### config.mk
export PLATFORM = asap7
export DESIGN_NAME = lsb_queue_flat
export DESIGN_NICKNAME = d
export VERILOG_FILES = /design/src/rtl/lsb_queue_if.sv /design/src/rtl/lsb_queue.sv /design/src/flat_wrapper.sv
export SDC_FILE = /design/constraint.sdc
export NUM_CORES = 2
export LEC_CHECK = 0
export ABC_AREA = 1
export BUFFER_PORTS_ARGS = -buffer_cell BUFx4_ASAP7_75t_R
export CAP_MARGIN = 20
export CELL_PAD_IN_SITES_DETAIL_PLACEMENT = 1
export CELL_PAD_IN_SITES_GLOBAL_PLACEMENT = 1
export CORE_ASPECT_RATIO = 0.7
export CORE_MARGIN = 1.2
export CORE_UTILIZATION = 50
export CORNER = TC
export CTS_CLUSTER_SIZE = 12
export DETAILED_ROUTE_END_ITERATION = 7
export GPL_TIMING_DRIVEN = 0
export PLACE_DENSITY_LB_ADDON = 0.1
export SLEW_MARGIN = 10
export SYNTH_ARGS = -nofsm -noshare
export SYNTH_HDL_FRONTEND = slang
export SYNTH_SLANG_ARGS = --single-unit
### constraint.sdc
# times in ps, capacitances in fF
create_clock -name clk -period 690 [get_ports clk]
set_clock_uncertainty 10 [all_clocks]
set_input_delay 0 -clock clk [delete_from_list [all_inputs] [get_ports clk]]
set_output_delay 0 -clock clk [all_outputs]
set_load 3 [all_outputs]
### src/rtl/lsb_queue_if.sv
// Bundle of dispatch, CDB, commit, memory and result signals for the load/store buffer.
// Latency: none, wires only.
// Backpressure: nxt_full tells dispatch to stop issuing; mem_done paces memory requests.
interface lsb_queue_if #(
    parameter int ROB_W = 4,
    parameter int CDB_N = 2
);
    logic                   rdy;
    logic                   rollback;
    logic                   nxt_full;
    logic                   issue;
    logic                   issue_is_store;
    logic [2:0]             issue_funct3;
    logic [ROB_W-1:0]       issue_rob_pos;
    logic                   issue_rs1_busy;
    logic [ROB_W-1:0]       issue_rs1_tag;
    logic [31:0]            issue_rs1_val;
    logic                   issue_rs2_busy;
    logic [ROB_W-1:0]       issue_rs2_tag;
    logic [31:0]            issue_rs2_val;
    logic [31:0]            issue_imm;
    logic [CDB_N-1:0]       cdb_valid;
    logic [CDB_N*ROB_W-1:0] cdb_rob_pos;
    logic [CDB_N*32-1:0]    cdb_val;
    logic                   commit_store;
    logic [ROB_W-1:0]       commit_rob_pos;
    logic                   mem_en;
    logic                   mem_wr;
    logic [31:0]            mem_addr;
    logic [2:0]             mem_len;
    logic [31:0]            mem_wdata;
    logic                   mem_done;
    logic [31:0]            mem_rdata;
    logic                   result_valid;
    logic [ROB_W-1:0]       result_rob_pos;
    logic [31:0]            result_val;

    modport master (
        output rdy, rollback, issue, issue_is_store, issue_funct3, issue_rob_pos,
               issue_rs1_busy, issue_rs1_tag, issue_rs1_val,
               issue_rs2_busy, issue_rs2_tag, issue_rs2_val, issue_imm,
               cdb_valid, cdb_rob_pos, cdb_val, commit_store, commit_rob_pos,
               mem_done, mem_rdata,
        input  nxt_full, mem_en, mem_wr, mem_addr, mem_len, mem_wdata,
               result_valid, result_rob_pos, result_val
    );

    modport slave (
        input  rdy, rollback, issue, issue_is_store, issue_funct3, issue_rob_pos,
               issue_rs1_busy, issue_rs1_tag, issue_rs1_val,
               issue_rs2_busy, issue_rs2_tag, issue_rs2_val, issue_imm,
               cdb_valid, cdb_rob_pos, cdb_val, commit_store, commit_rob_pos,
               mem_done, mem_rdata,
        output nxt_full, mem_en, mem_wr, mem_addr, mem_len, mem_wdata,
               result_valid, result_rob_pos, result_val
    );
endinterface

### src/rtl/lsb_queue.sv
// In-order load/store buffer: snoops the CDB for operands, issues head op to memory, returns loads.
// Latency: issue -> mem_en >= 1 cycle; mem_done -> result_valid 1 cycle.
// Backpressure: nxt_full stops dispatch; one outstanding memory request, held until mem_done.
// Option LSB_IO_WAIT_EN: MMIO loads (addr[17:16]==2'b11) wait until io_rob_head equals their rob_pos.
module lsb_queue #(
    parameter int DEPTH = 8,
    parameter int ROB_W = 4,
    parameter int CDB_N = 2
) (
    input  logic             clk,
    input  logic             rst,
`ifdef LSB_IO_WAIT_EN
    input  logic [ROB_W-1:0] io_rob_head,
`endif
    lsb_queue_if.slave       bus
);
    localparam int PW = $clog2(DEPTH);
    localparam int CW = PW + 1;

    typedef enum logic {IDLE, WAIT_MEM} state_t;

    typedef struct packed {
        logic             vld;
        logic             is_store;
        logic             committed;
        logic [2:0]       funct3;
        logic [ROB_W-1:0] rob_pos;
        logic             rs1_busy;
        logic [ROB_W-1:0] rs1_tag;
        logic [31:0]      rs1_val;
        logic             rs2_busy;
        logic [ROB_W-1:0] rs2_tag;
        logic [31:0]      rs2_val;
        logic [31:0]      imm;
    } ent_t;

    ent_t          q [DEPTH];
    ent_t          h, new_ent;
    logic [PW-1:0] head, tail, scan_idx, commit_idx;
    logic [CW-1:0] count, committed_cnt, count_n, count_rb;
    state_t        state, state_n;
    logic          drop, drop_n;
    logic          can_fire, pop, pop_store, do_issue, commit_hit, io_ok;
    logic [31:0]   req_addr;
    logic [32:0]   cap1 [DEPTH];
    logic [32:0]   cap2 [DEPTH];
    logic [32:0]   byp1, byp2;

    // {hit, value} for a tag; lower channel indices override higher ones.
    function automatic logic [32:0] cdb_match(input logic [ROB_W-1:0] tag,
                                              input logic [CDB_N-1:0] v,
                                              input logic [CDB_N*ROB_W-1:0] tags,
                                              input logic [CDB_N*32-1:0] vals);
        logic [32:0] r;
        r = '0;
        for (int k = CDB_N - 1; k >= 0; k--)
            if (v[k] && tags[k*ROB_W +: ROB_W] == tag) r = {1'b1, vals[k*32 +: 32]};
        return r;
    endfunction

    function automatic logic [31:0] load_ext(input logic [2:0] f3, input logic [31:0] d);
        case (f3)
            3'b000:  load_ext = {{24{d[7]}}, d[7:0]};
            3'b001:  load_ext = {{16{d[15]}}, d[15:0]};
            3'b100:  load_ext = {24'd0, d[7:0]};
            3'b101:  load_ext = {16'd0, d[15:0]};
            default: load_ext = d;
        endcase
    endfunction

    function automatic logic [2:0] access_len(input logic [2:0] f3);
        case (f3[1:0])
            2'b00:   access_len = 3'd1;
            2'b01:   access_len = 3'd2;
            default: access_len = 3'd4;
        endcase
    endfunction

    assign h        = q[head];
    assign req_addr = h.rs1_val + h.imm;

`ifdef LSB_IO_WAIT_EN
    assign io_ok = h.is_store || (req_addr[17:16] != 2'b11) || (io_rob_head == h.rob_pos);
`else
    assign io_ok = 1'b1;
`endif

    // A dropped (rolled-back) load in flight completes without popping; the entry is already gone.
    assign can_fire  = (state == IDLE) && h.vld && !h.rs1_busy && !h.rs2_busy &&
                       (!h.is_store || h.committed) && !bus.rollback && io_ok;
    assign pop       = (state == WAIT_MEM) && bus.mem_done && !drop && !(bus.rollback && !h.is_store);
    assign pop_store = pop && h.is_store;
    // When full, the head slot being popped this cycle can take the new op.
    assign do_issue  = bus.issue && !bus.rollback && ((count != CW'(DEPTH)) || pop);
    assign count_n   = count + CW'(do_issue) - CW'(pop);
    assign count_rb  = committed_cnt - CW'(pop_store);
    assign bus.nxt_full = bus.rdy ? (((bus.rollback ? count_rb : count_n)) == CW'(DEPTH))
                                  : (count == CW'(DEPTH));

    // Find the oldest uncommitted store owned by the committing ROB entry.
    always_comb begin
        commit_hit = 1'b0;
        commit_idx = '0;
        scan_idx   = '0;
        for (int i = 0; i < DEPTH; i++) begin
            scan_idx = head + PW'(i);
            if (!commit_hit && bus.commit_store && q[scan_idx].vld && q[scan_idx].is_store &&
                !q[scan_idx].committed && q[scan_idx].rob_pos == bus.commit_rob_pos) begin
                commit_hit = 1'b1;
                commit_idx = scan_idx;
            end
        end
    end

    // CDB snoop results for every stored operand and for the op being issued.
    always_comb begin
        for (int i = 0; i < DEPTH; i++) begin
            cap1[i] = cdb_match(q[i].rs1_tag, bus.cdb_valid, bus.cdb_rob_pos, bus.cdb_val);
            cap2[i] = cdb_match(q[i].rs2_tag, bus.cdb_valid, bus.cdb_rob_pos, bus.cdb_val);
        end
        byp1 = cdb_match(bus.issue_rs1_tag, bus.cdb_valid, bus.cdb_rob_pos, bus.cdb_val);
        byp2 = cdb_match(bus.issue_rs2_tag, bus.cdb_valid, bus.cdb_rob_pos, bus.cdb_val);
    end

    // Entry written at the tail, with same-cycle CDB bypass on busy operands.
    always_comb begin
        new_ent          = '0;
        new_ent.vld      = 1'b1;
        new_ent.is_store = bus.issue_is_store;
        new_ent.funct3   = bus.issue_funct3;
        new_ent.rob_pos  = bus.issue_rob_pos;
        new_ent.imm      = bus.issue_imm;
        new_ent.rs1_tag  = bus.issue_rs1_tag;
        new_ent.rs1_busy = bus.issue_rs1_busy && !byp1[32];
        new_ent.rs1_val  = bus.issue_rs1_busy ? byp1[31:0] : bus.issue_rs1_val;
        new_ent.rs2_tag  = bus.issue_rs2_tag;
        new_ent.rs2_busy = bus.issue_rs2_busy && !byp2[32];
        new_ent.rs2_val  = bus.issue_rs2_busy ? byp2[31:0] : bus.issue_rs2_val;
    end

    // Memory FSM state and drop flag registers.
    always_ff @(posedge clk) begin
        if (rst) begin
            state <= IDLE;
            drop  <= 1'b0;
        end else if (bus.rdy) begin
            state <= state_n;
            drop  <= drop_n;
        end
    end

    // Memory FSM next state: one request in flight; a rollback marks an in-flight load as dropped.
    always_comb begin
        state_n = state;
        drop_n  = drop;
        case (state)
            IDLE: if (can_fire) state_n = WAIT_MEM;
            WAIT_MEM: begin
                if (bus.rollback && !h.is_store) drop_n = 1'b1;
                if (bus.mem_done) begin
                    state_n = IDLE;
                    drop_n  = 1'b0;
                end
            end
            default: state_n = IDLE;
        endcase
    end

    // Queue storage, pointers, counters, memory request and load result registers.
    always_ff @(posedge clk) begin
        if (rst) begin
            head               <= '0;
            tail               <= '0;
            count              <= '0;
            committed_cnt      <= '0;
            for (int i = 0; i < DEPTH; i++) q[i] <= '0;
            bus.mem_en         <= 1'b0;
            bus.mem_wr         <= 1'b0;
            bus.mem_addr       <= '0;
            bus.mem_len        <= '0;
            bus.mem_wdata      <= '0;
            bus.result_valid   <= 1'b0;
            bus.result_rob_pos <= '0;
            bus.result_val     <= '0;
        end else if (bus.rdy) begin
            bus.mem_en <= can_fire;
            if (can_fire) begin
                bus.mem_wr    <= h.is_store;
                bus.mem_addr  <= req_addr;
                bus.mem_len   <= access_len(h.funct3);
                bus.mem_wdata <= h.rs2_val;
            end
            bus.result_valid <= pop && !h.is_store;
            if (pop && !h.is_store) begin
                bus.result_rob_pos <= h.rob_pos;
                bus.result_val     <= load_ext(h.funct3, bus.mem_rdata);
            end
            if (bus.rollback) begin
                for (int i = 0; i < DEPTH; i++)
                    if (q[i].vld && !q[i].committed) q[i].vld <= 1'b0;
                if (pop) q[head].vld <= 1'b0;
                head          <= head + PW'(pop);
                tail          <= head + committed_cnt[PW-1:0];
                count         <= count_rb;
                committed_cnt <= count_rb;
            end else begin
                for (int i = 0; i < DEPTH; i++) begin
                    if (q[i].rs1_busy && cap1[i][32]) begin
                        q[i].rs1_busy <= 1'b0;
                        q[i].rs1_val  <= cap1[i][31:0];
                    end
                    if (q[i].rs2_busy && cap2[i][32]) begin
                        q[i].rs2_busy <= 1'b0;
                        q[i].rs2_val  <= cap2[i][31:0];
                    end
                end
                if (commit_hit) q[commit_idx].committed <= 1'b1;
                if (pop) q[head].vld <= 1'b0;
                if (do_issue) q[tail] <= new_ent;
                head          <= head + PW'(pop);
                tail          <= tail + PW'(do_issue);
                count         <= count_n;
                committed_cnt <= committed_cnt + CW'(commit_hit) - CW'(pop_store);
            end
        end
    end
endmodule

### src/flat_wrapper.sv
// flat-port wrapper written by rule: the top's interface ports become plain ports
module lsb_queue_flat 
#(
    parameter int DEPTH = 8,
    parameter int ROB_W = 4,
    parameter int CDB_N = 2
)
  (clk, rst, bus_rdy, bus_rollback, bus_issue, bus_issue_is_store, bus_issue_funct3, bus_issue_rob_pos, bus_issue_rs1_busy, bus_issue_rs1_tag, bus_issue_rs1_val, bus_issue_rs2_busy, bus_issue_rs2_tag, bus_issue_rs2_val, bus_issue_imm, bus_cdb_valid, bus_cdb_rob_pos, bus_cdb_val, bus_commit_store, bus_commit_rob_pos, bus_mem_done, bus_mem_rdata, bus_nxt_full, bus_mem_en, bus_mem_wr, bus_mem_addr, bus_mem_len, bus_mem_wdata, bus_result_valid, bus_result_rob_pos, bus_result_val);
  lsb_queue_if #(.ROB_W(ROB_W), .CDB_N(CDB_N)) bus_i ();
  input  logic clk;
  input  logic rst;
  input wire logic [$bits(bus_i.rdy)-1:0] bus_rdy;
  input wire logic [$bits(bus_i.rollback)-1:0] bus_rollback;
  input wire logic [$bits(bus_i.issue)-1:0] bus_issue;
  input wire logic [$bits(bus_i.issue_is_store)-1:0] bus_issue_is_store;
  input wire logic [$bits(bus_i.issue_funct3)-1:0] bus_issue_funct3;
  input wire logic [$bits(bus_i.issue_rob_pos)-1:0] bus_issue_rob_pos;
  input wire logic [$bits(bus_i.issue_rs1_busy)-1:0] bus_issue_rs1_busy;
  input wire logic [$bits(bus_i.issue_rs1_tag)-1:0] bus_issue_rs1_tag;
  input wire logic [$bits(bus_i.issue_rs1_val)-1:0] bus_issue_rs1_val;
  input wire logic [$bits(bus_i.issue_rs2_busy)-1:0] bus_issue_rs2_busy;
  input wire logic [$bits(bus_i.issue_rs2_tag)-1:0] bus_issue_rs2_tag;
  input wire logic [$bits(bus_i.issue_rs2_val)-1:0] bus_issue_rs2_val;
  input wire logic [$bits(bus_i.issue_imm)-1:0] bus_issue_imm;
  input wire logic [$bits(bus_i.cdb_valid)-1:0] bus_cdb_valid;
  input wire logic [$bits(bus_i.cdb_rob_pos)-1:0] bus_cdb_rob_pos;
  input wire logic [$bits(bus_i.cdb_val)-1:0] bus_cdb_val;
  input wire logic [$bits(bus_i.commit_store)-1:0] bus_commit_store;
  input wire logic [$bits(bus_i.commit_rob_pos)-1:0] bus_commit_rob_pos;
  input wire logic [$bits(bus_i.mem_done)-1:0] bus_mem_done;
  input wire logic [$bits(bus_i.mem_rdata)-1:0] bus_mem_rdata;
  output wire logic [$bits(bus_i.nxt_full)-1:0] bus_nxt_full;
  output wire logic [$bits(bus_i.mem_en)-1:0] bus_mem_en;
  output wire logic [$bits(bus_i.mem_wr)-1:0] bus_mem_wr;
  output wire logic [$bits(bus_i.mem_addr)-1:0] bus_mem_addr;
  output wire logic [$bits(bus_i.mem_len)-1:0] bus_mem_len;
  output wire logic [$bits(bus_i.mem_wdata)-1:0] bus_mem_wdata;
  output wire logic [$bits(bus_i.result_valid)-1:0] bus_result_valid;
  output wire logic [$bits(bus_i.result_rob_pos)-1:0] bus_result_rob_pos;
  output wire logic [$bits(bus_i.result_val)-1:0] bus_result_val;
  assign bus_i.rdy = bus_rdy;
  assign bus_i.rollback = bus_rollback;
  assign bus_i.issue = bus_issue;
  assign bus_i.issue_is_store = bus_issue_is_store;
  assign bus_i.issue_funct3 = bus_issue_funct3;
  assign bus_i.issue_rob_pos = bus_issue_rob_pos;
  assign bus_i.issue_rs1_busy = bus_issue_rs1_busy;
  assign bus_i.issue_rs1_tag = bus_issue_rs1_tag;
  assign bus_i.issue_rs1_val = bus_issue_rs1_val;
  assign bus_i.issue_rs2_busy = bus_issue_rs2_busy;
  assign bus_i.issue_rs2_tag = bus_issue_rs2_tag;
  assign bus_i.issue_rs2_val = bus_issue_rs2_val;
  assign bus_i.issue_imm = bus_issue_imm;
  assign bus_i.cdb_valid = bus_cdb_valid;
  assign bus_i.cdb_rob_pos = bus_cdb_rob_pos;
  assign bus_i.cdb_val = bus_cdb_val;
  assign bus_i.commit_store = bus_commit_store;
  assign bus_i.commit_rob_pos = bus_commit_rob_pos;
  assign bus_i.mem_done = bus_mem_done;
  assign bus_i.mem_rdata = bus_mem_rdata;
  assign bus_nxt_full = bus_i.nxt_full;
  assign bus_mem_en = bus_i.mem_en;
  assign bus_mem_wr = bus_i.mem_wr;
  assign bus_mem_addr = bus_i.mem_addr;
  assign bus_mem_len = bus_i.mem_len;
  assign bus_mem_wdata = bus_i.mem_wdata;
  assign bus_result_valid = bus_i.result_valid;
  assign bus_result_rob_pos = bus_i.result_rob_pos;
  assign bus_result_val = bus_i.result_val;
  lsb_queue #(.DEPTH(DEPTH), .ROB_W(ROB_W), .CDB_N(CDB_N)) u_core (.clk(clk), .rst(rst), .bus(bus_i));
endmodule
# == Yosys cells after proc, flatten, opt, wreduce, memory -nomap -nowiden ==
# Memory sizes are Yosys's and may differ from the RTL's. A register that Yosys moved wholly into a read port is not among the register bits.
# Cells that the tools add are included.
# op_classes
n_bitwise,42
n_reduce_logical,153
n_eq_ne,51
addsub,16
n_mux,249
# op_table
op,n
2-to-1 mux 33 bit,36
2-to-1 mux 32 bit,18
2-to-1 mux 1 bit,179
equality test 4 bit,44
one-hot mux 32 bit (4 select lines),1
logical AND 1 bit,114
OR 1 bit,41
2-to-1 mux 3 bit,11
adder 32 bit,1
logical NOT 1 bit,31
"adder 3 bit, second input constant",4
subtractor 4 x 1 -> 4 bit,3
adder 4 x 1 -> 4 bit,2
"equality test 4 bit, second input constant",2
2-to-1 mux 4 bit,2
adder 3 x 1 -> 3 bit,2
"adder 3 x 2 -> 3 bit, second input constant",2
"equality test 3 bit, second input constant",2
one-hot mux 3 bit (2 select lines),1
"inequality test 4 bit, second input constant",1
AND reduction 2 bit,2
"adder 3 x 1 -> 3 bit, second input constant",1
adder 3 bit,1
"equality test 3 x 1 -> 1 bit, second input constant",1
8 further kinds,9
# word_totals
ramBits,928
in_bits,231
memories,1
register_bits,122
# mem_list
memory,depth,word_bits,rd,rd_ports_with_merged_regs,wr,line_no,source
u_core.q,8,116,16,1,11,lsb_queue.sv:37,ent_t q [DEPTH];

# == Longest topological paths before layout ==
# logic_depth
depth_word,59
mapped_depth,23
depth_no_buf,21

# == Least setup slack after synthesis ==
# OpenSTA, ideal clock, no wires.
# synth_path
kind,register to register
from,register (tool-made name)
to,register u_core.bus.mem_addr[28] (netlist name)
setup_slack_ps,152.2
t_arrival_ps,507.2
stages_incl_launch_ff,21
path_buffers,5
path_cell_list,DFFHQNx1 BUFx6f BUFx6f BUFx6f BUFx2 BUFx2 OAI21x1 NAND2x1 NOR2x1 NOR2x1 FAx1 AOI21x1 AOI21x1 NOR3x1 OAI21x1 NAND2x1 AOI21x1 OAI21x1 AND2x2 OAI21x1 AOI21x1

==> impl_metrics.env <==
export IMPL_tightest_slew_ps=183
export IMPL_wl_m4_mm=11.3
export IMPL_finalMaxSlewViolations=0
export IMPL_path_class="flip-flop to flip-flop"
export IMPL_place_ws_ps=37.9
export IMPL_setup_violations=6
export IMPL_fin_crit_ps=698
export IMPL_rsz0062_at_grt="false"
export IMPL_grt_pass1_vias=85100
export IMPL_cts_made_buffers=97
export IMPL_synth_area_per_cell_um2=0.120
export IMPL_fin_nets=10000
export IMPL_drcViolationCount=0
export IMPL_clk_pin_slew_ps=13
export IMPL_area_growth_pct=16.4
export IMPL_overflow=0
export IMPL_whs_path_depth=7
export IMPL_ant_nets=0
export IMPL_antenna_diode_count=0
export IMPL_routed_via_density=9.82
export IMPL_hp_class="input pin to flip-flop"
export IMPL_syn_num_nets=8582
export IMPL_synth_simple_area_share_pct=14.8
export IMPL_cts_tree="built"
export IMPL_worst_r2r_path_depth=15
export IMPL_track_usage_pct=24.4
export IMPL_start_util_pct=50.3
export IMPL_ys_seq_area_share_pct=30.7
export IMPL_first_pass_iters=8
export IMPL_synth_compound_area_share_pct=40.9
export IMPL_worst_slack_ps=-7.77
export IMPL_netlist_area_um2=1000
export IMPL_wl_m3_mm=19.6
export IMPL_hold_viol_final=0
export IMPL_clock_latency_ps=113
export IMPL_clock_sinks=1053
export IMPL_yosys_cell_types_count=51
export IMPL_grt_max_degree=16
export IMPL_crit_path_end_kind="flip-flop"
export IMPL_dp_hpwl_mm=34.8
export IMPL_die_x_um=55.9
export IMPL_violations="negative setup slack"
export IMPL_first_iter_violations=2638
export IMPL_cts_buffer_depth=3
export IMPL_final_setup_tns_ps=-31.6
export IMPL_synth_top_cells_by_count="AO21x1, DFFHQNx1, INVx1, BUFx2, OAI21x1"
export IMPL_cts_htree_levels=3
export IMPL_cts_setup_buffers=0
export IMPL_root_buffer="BUFx16f"
export IMPL_syn_instance_count=8348
export IMPL_wl_per_cell_um=4.63
export IMPL_rows=138
export IMPL_p_leak_nw=1230
export IMPL_cap_violations=0
export IMPL_synth_ff_type="DFFHQNx1"
export IMPL_crit_path_start_kind="flip-flop"
export IMPL_grt_pass1_wl_mm=62.5
export IMPL_vias=100000
export IMPL_synthArstFlopShare_pct=0
export IMPL_synthAdderAreaFrac_pct=0.0612
export IMPL_wl_m2_mm=14.6
export IMPL_arrival_ps=775
export IMPL_place_congestion=0.750
export IMPL_synth_top_area_share_pct=30.7
export IMPL_dieArea_um2=2220
export IMPL_ff2ff_setup_slack_ps=-8
export IMPL_ir_worst_vdd_mv=3.87
export IMPL_holdCritStartpoint="bus_issue_imm[8]"
export IMPL_synthXorXnorAreaFrac_pct=3.42
export IMPL_ys_ff_latch=1053
export IMPL_layout_drive_gt1_share_pct=33.3
export IMPL_coreArea_um2=1990
export IMPL_yosysMostFrequentCell="AO21x1"
export IMPL_fmax_mhz=1430
export IMPL_hold_end="u_core.q[2][8]"
export IMPL_detail_route_wirelength_mm=47.2
export IMPL_ios=338
export IMPL_post_route_period_util_pct=101
export IMPL_synthTopCellsByArea="DFFHQNx1, AO21x1, OAI21x1"
export IMPL_die_h_um=39.8
export IMPL_outcome="finished with violations"
export IMPL_synth_comb_area_leader="compound AO/OA/AOI/OAI gates"
export IMPL_yosys_area_top_type="DFFHQNx1"
export IMPL_slew_limit_headroom_pct=42.9
export IMPL_worst_ep_required_time_ps=767
export IMPL_power_density_nw_per_um2=3980
export IMPL_ys_warn_count=1
export IMPL_cp_max_fo=10
export IMPL_port_buffers=320
export IMPL_r2r_end="u_core.bus.mem_wdata[3]"
## worst max-delay path by stage
| stage | from | endpoint | depth (start not counted) |
|---|---|---|---|
| floorplan | flip-flop | u_core.bus.mem_addr[28] | 20 |
| global placement | flip-flop | u_core.bus.mem_addr[30] | 19 |
| detailed placement | flip-flop | u_core.bus.mem_addr[30] | 19 |
| CTS | flip-flop | u_core.q[3][52] | 18 |
| global route | flip-flop | u_core.bus.mem_addr[26] | 19 |
| finish | flip-flop | u_core.bus.mem_wdata[3] | 15 |
## logic make-up (layout without fill, tap and decap cells)
group	Yosys count	after routing
XOR/XNOR	213	213
AND/OR/NAND/NOR	1611	1611
AO/OA/AOI/OAI	3829	3829
adder cells (fa/ha/maj)	3	3
flip-flops	1053	1053
buffers and inverters	1639	3081
## worst max-delay path, cell delays in order, from the launching register on
cell	delay, ps
DFFHQNx1	53
BUFx6f	24
INVx3	13
BUFx12f	22
BUFx4f	31
BUFx2	47
BUFx2	53
BUFx2	51
AND3x1	27
OA21x2	24
OA21x2	24
NOR2x1	16
NOR2x1	19
INVx1	84
BUFx2	88
AOI211x1	42
## metrics by stage
stage	power (W)	instance area [um^2]	hold WS, ps	utilization (%)	std cells
6_report	0.00463	1160	12.5	58.5	10200
3_5_place_dp	0.00240	1040	25.1	52.5	9084
4_1_cts	0.00457	1160	0.0101	58.5	10200
2_1_floorplan	0.00224	1000	0.408	-	8348
5_1_grt	0.00467	1160	8.24	58.5	10200
3_3_place_gp	0.00239	1040	24.8	52.5	9084
## layout by cell type (no fill, tap or decap), types with 74 or more instances in the layout
| cell type | netlist | layout |
|---|---|---|
| BUFx2 | 735 | 1753 |
| AO21x1 | 1698 | 1698 |
| DFFHQNx1 | 1053 | 1053 |
| INVx1 | 775 | 774 |
| OAI21x1 | 659 | 659 |
| AO32x1 | 455 | 455 |
| AND3x1 | 426 | 426 |
| NOR2x1 | 391 | 390 |
| AND2x2 | 366 | 366 |
| BUFx4 | 2 | 322 |
| OAI22x1 | 282 | 282 |
| NAND2x1 | 271 | 269 |
| OA21x2 | 247 | 247 |
| AOI21x1 | 217 | 217 |
| XOR2x2 | 133 | 133 |
| BUFx24 | 0 | 88 |
| XNOR2x2 | 78 | 78 |
| AO22x1 | 77 | 77 |
| BUFx3 | 75 | 74 |
## sequential cells by signal, summed over array words and instances (netlist names), 3 cells and up, named ones only
signal and flops:
u_core.bus.result_val 32, u_core.bus.mem_len 3, u_core.bus.mem_addr 32, u_core.bus.mem_wdata 32, u_core.committed_cnt 4, u_core.head 3, u_core.bus.result_rob_pos 4, u_core.q 928
u_core.tail 3, u_core.count 4
## power by group
part | internal, W | switching (W) | total [W]
Combinational | 0.000242 | 0.000366 | 0.000609
Clock | 0.00138 | 0.000783 | 0.00216
Sequential | 0.00185 | 0.0000129 | 0.00186
## what timing repair did
action / CTS / global route
resized for setup: 0 / 5
hold buffers: 1019 / 0
setup endpoints to repair: 0 / 15
hold endpoints to repair: 968 / 0
## final cells by class
| class | instances | area [um^2] |
|---|---|---|
| inverters | 794 | 35.3 |
| clock buffers | 98 | 41.6 |
| repair buffers | 1339 | 107 |
| clock inverters | 6 | 2.80 |
| multi-input cells | 5656 | 592 |
| well taps | 416 | 12.1 |
| flip-flops and latches | 1053 | 307 |
| fillers | 15000 | 826 |
| plain buffers | 844 | 65.4 |
## routing by layer
| metal | GRT usage (%) | part of all wire (%) |
|---|---|---|
| M7 | 0 | 0 |
| M6 | 0.567 | 0.66 |
| M5 | 4.40 | 3.2 |
| M4 | 19.0 | 24 |
| M3 | 43.1 | 41 |
| M2 | 53.8 | 31 |
(Power assumes the default switching activity.)
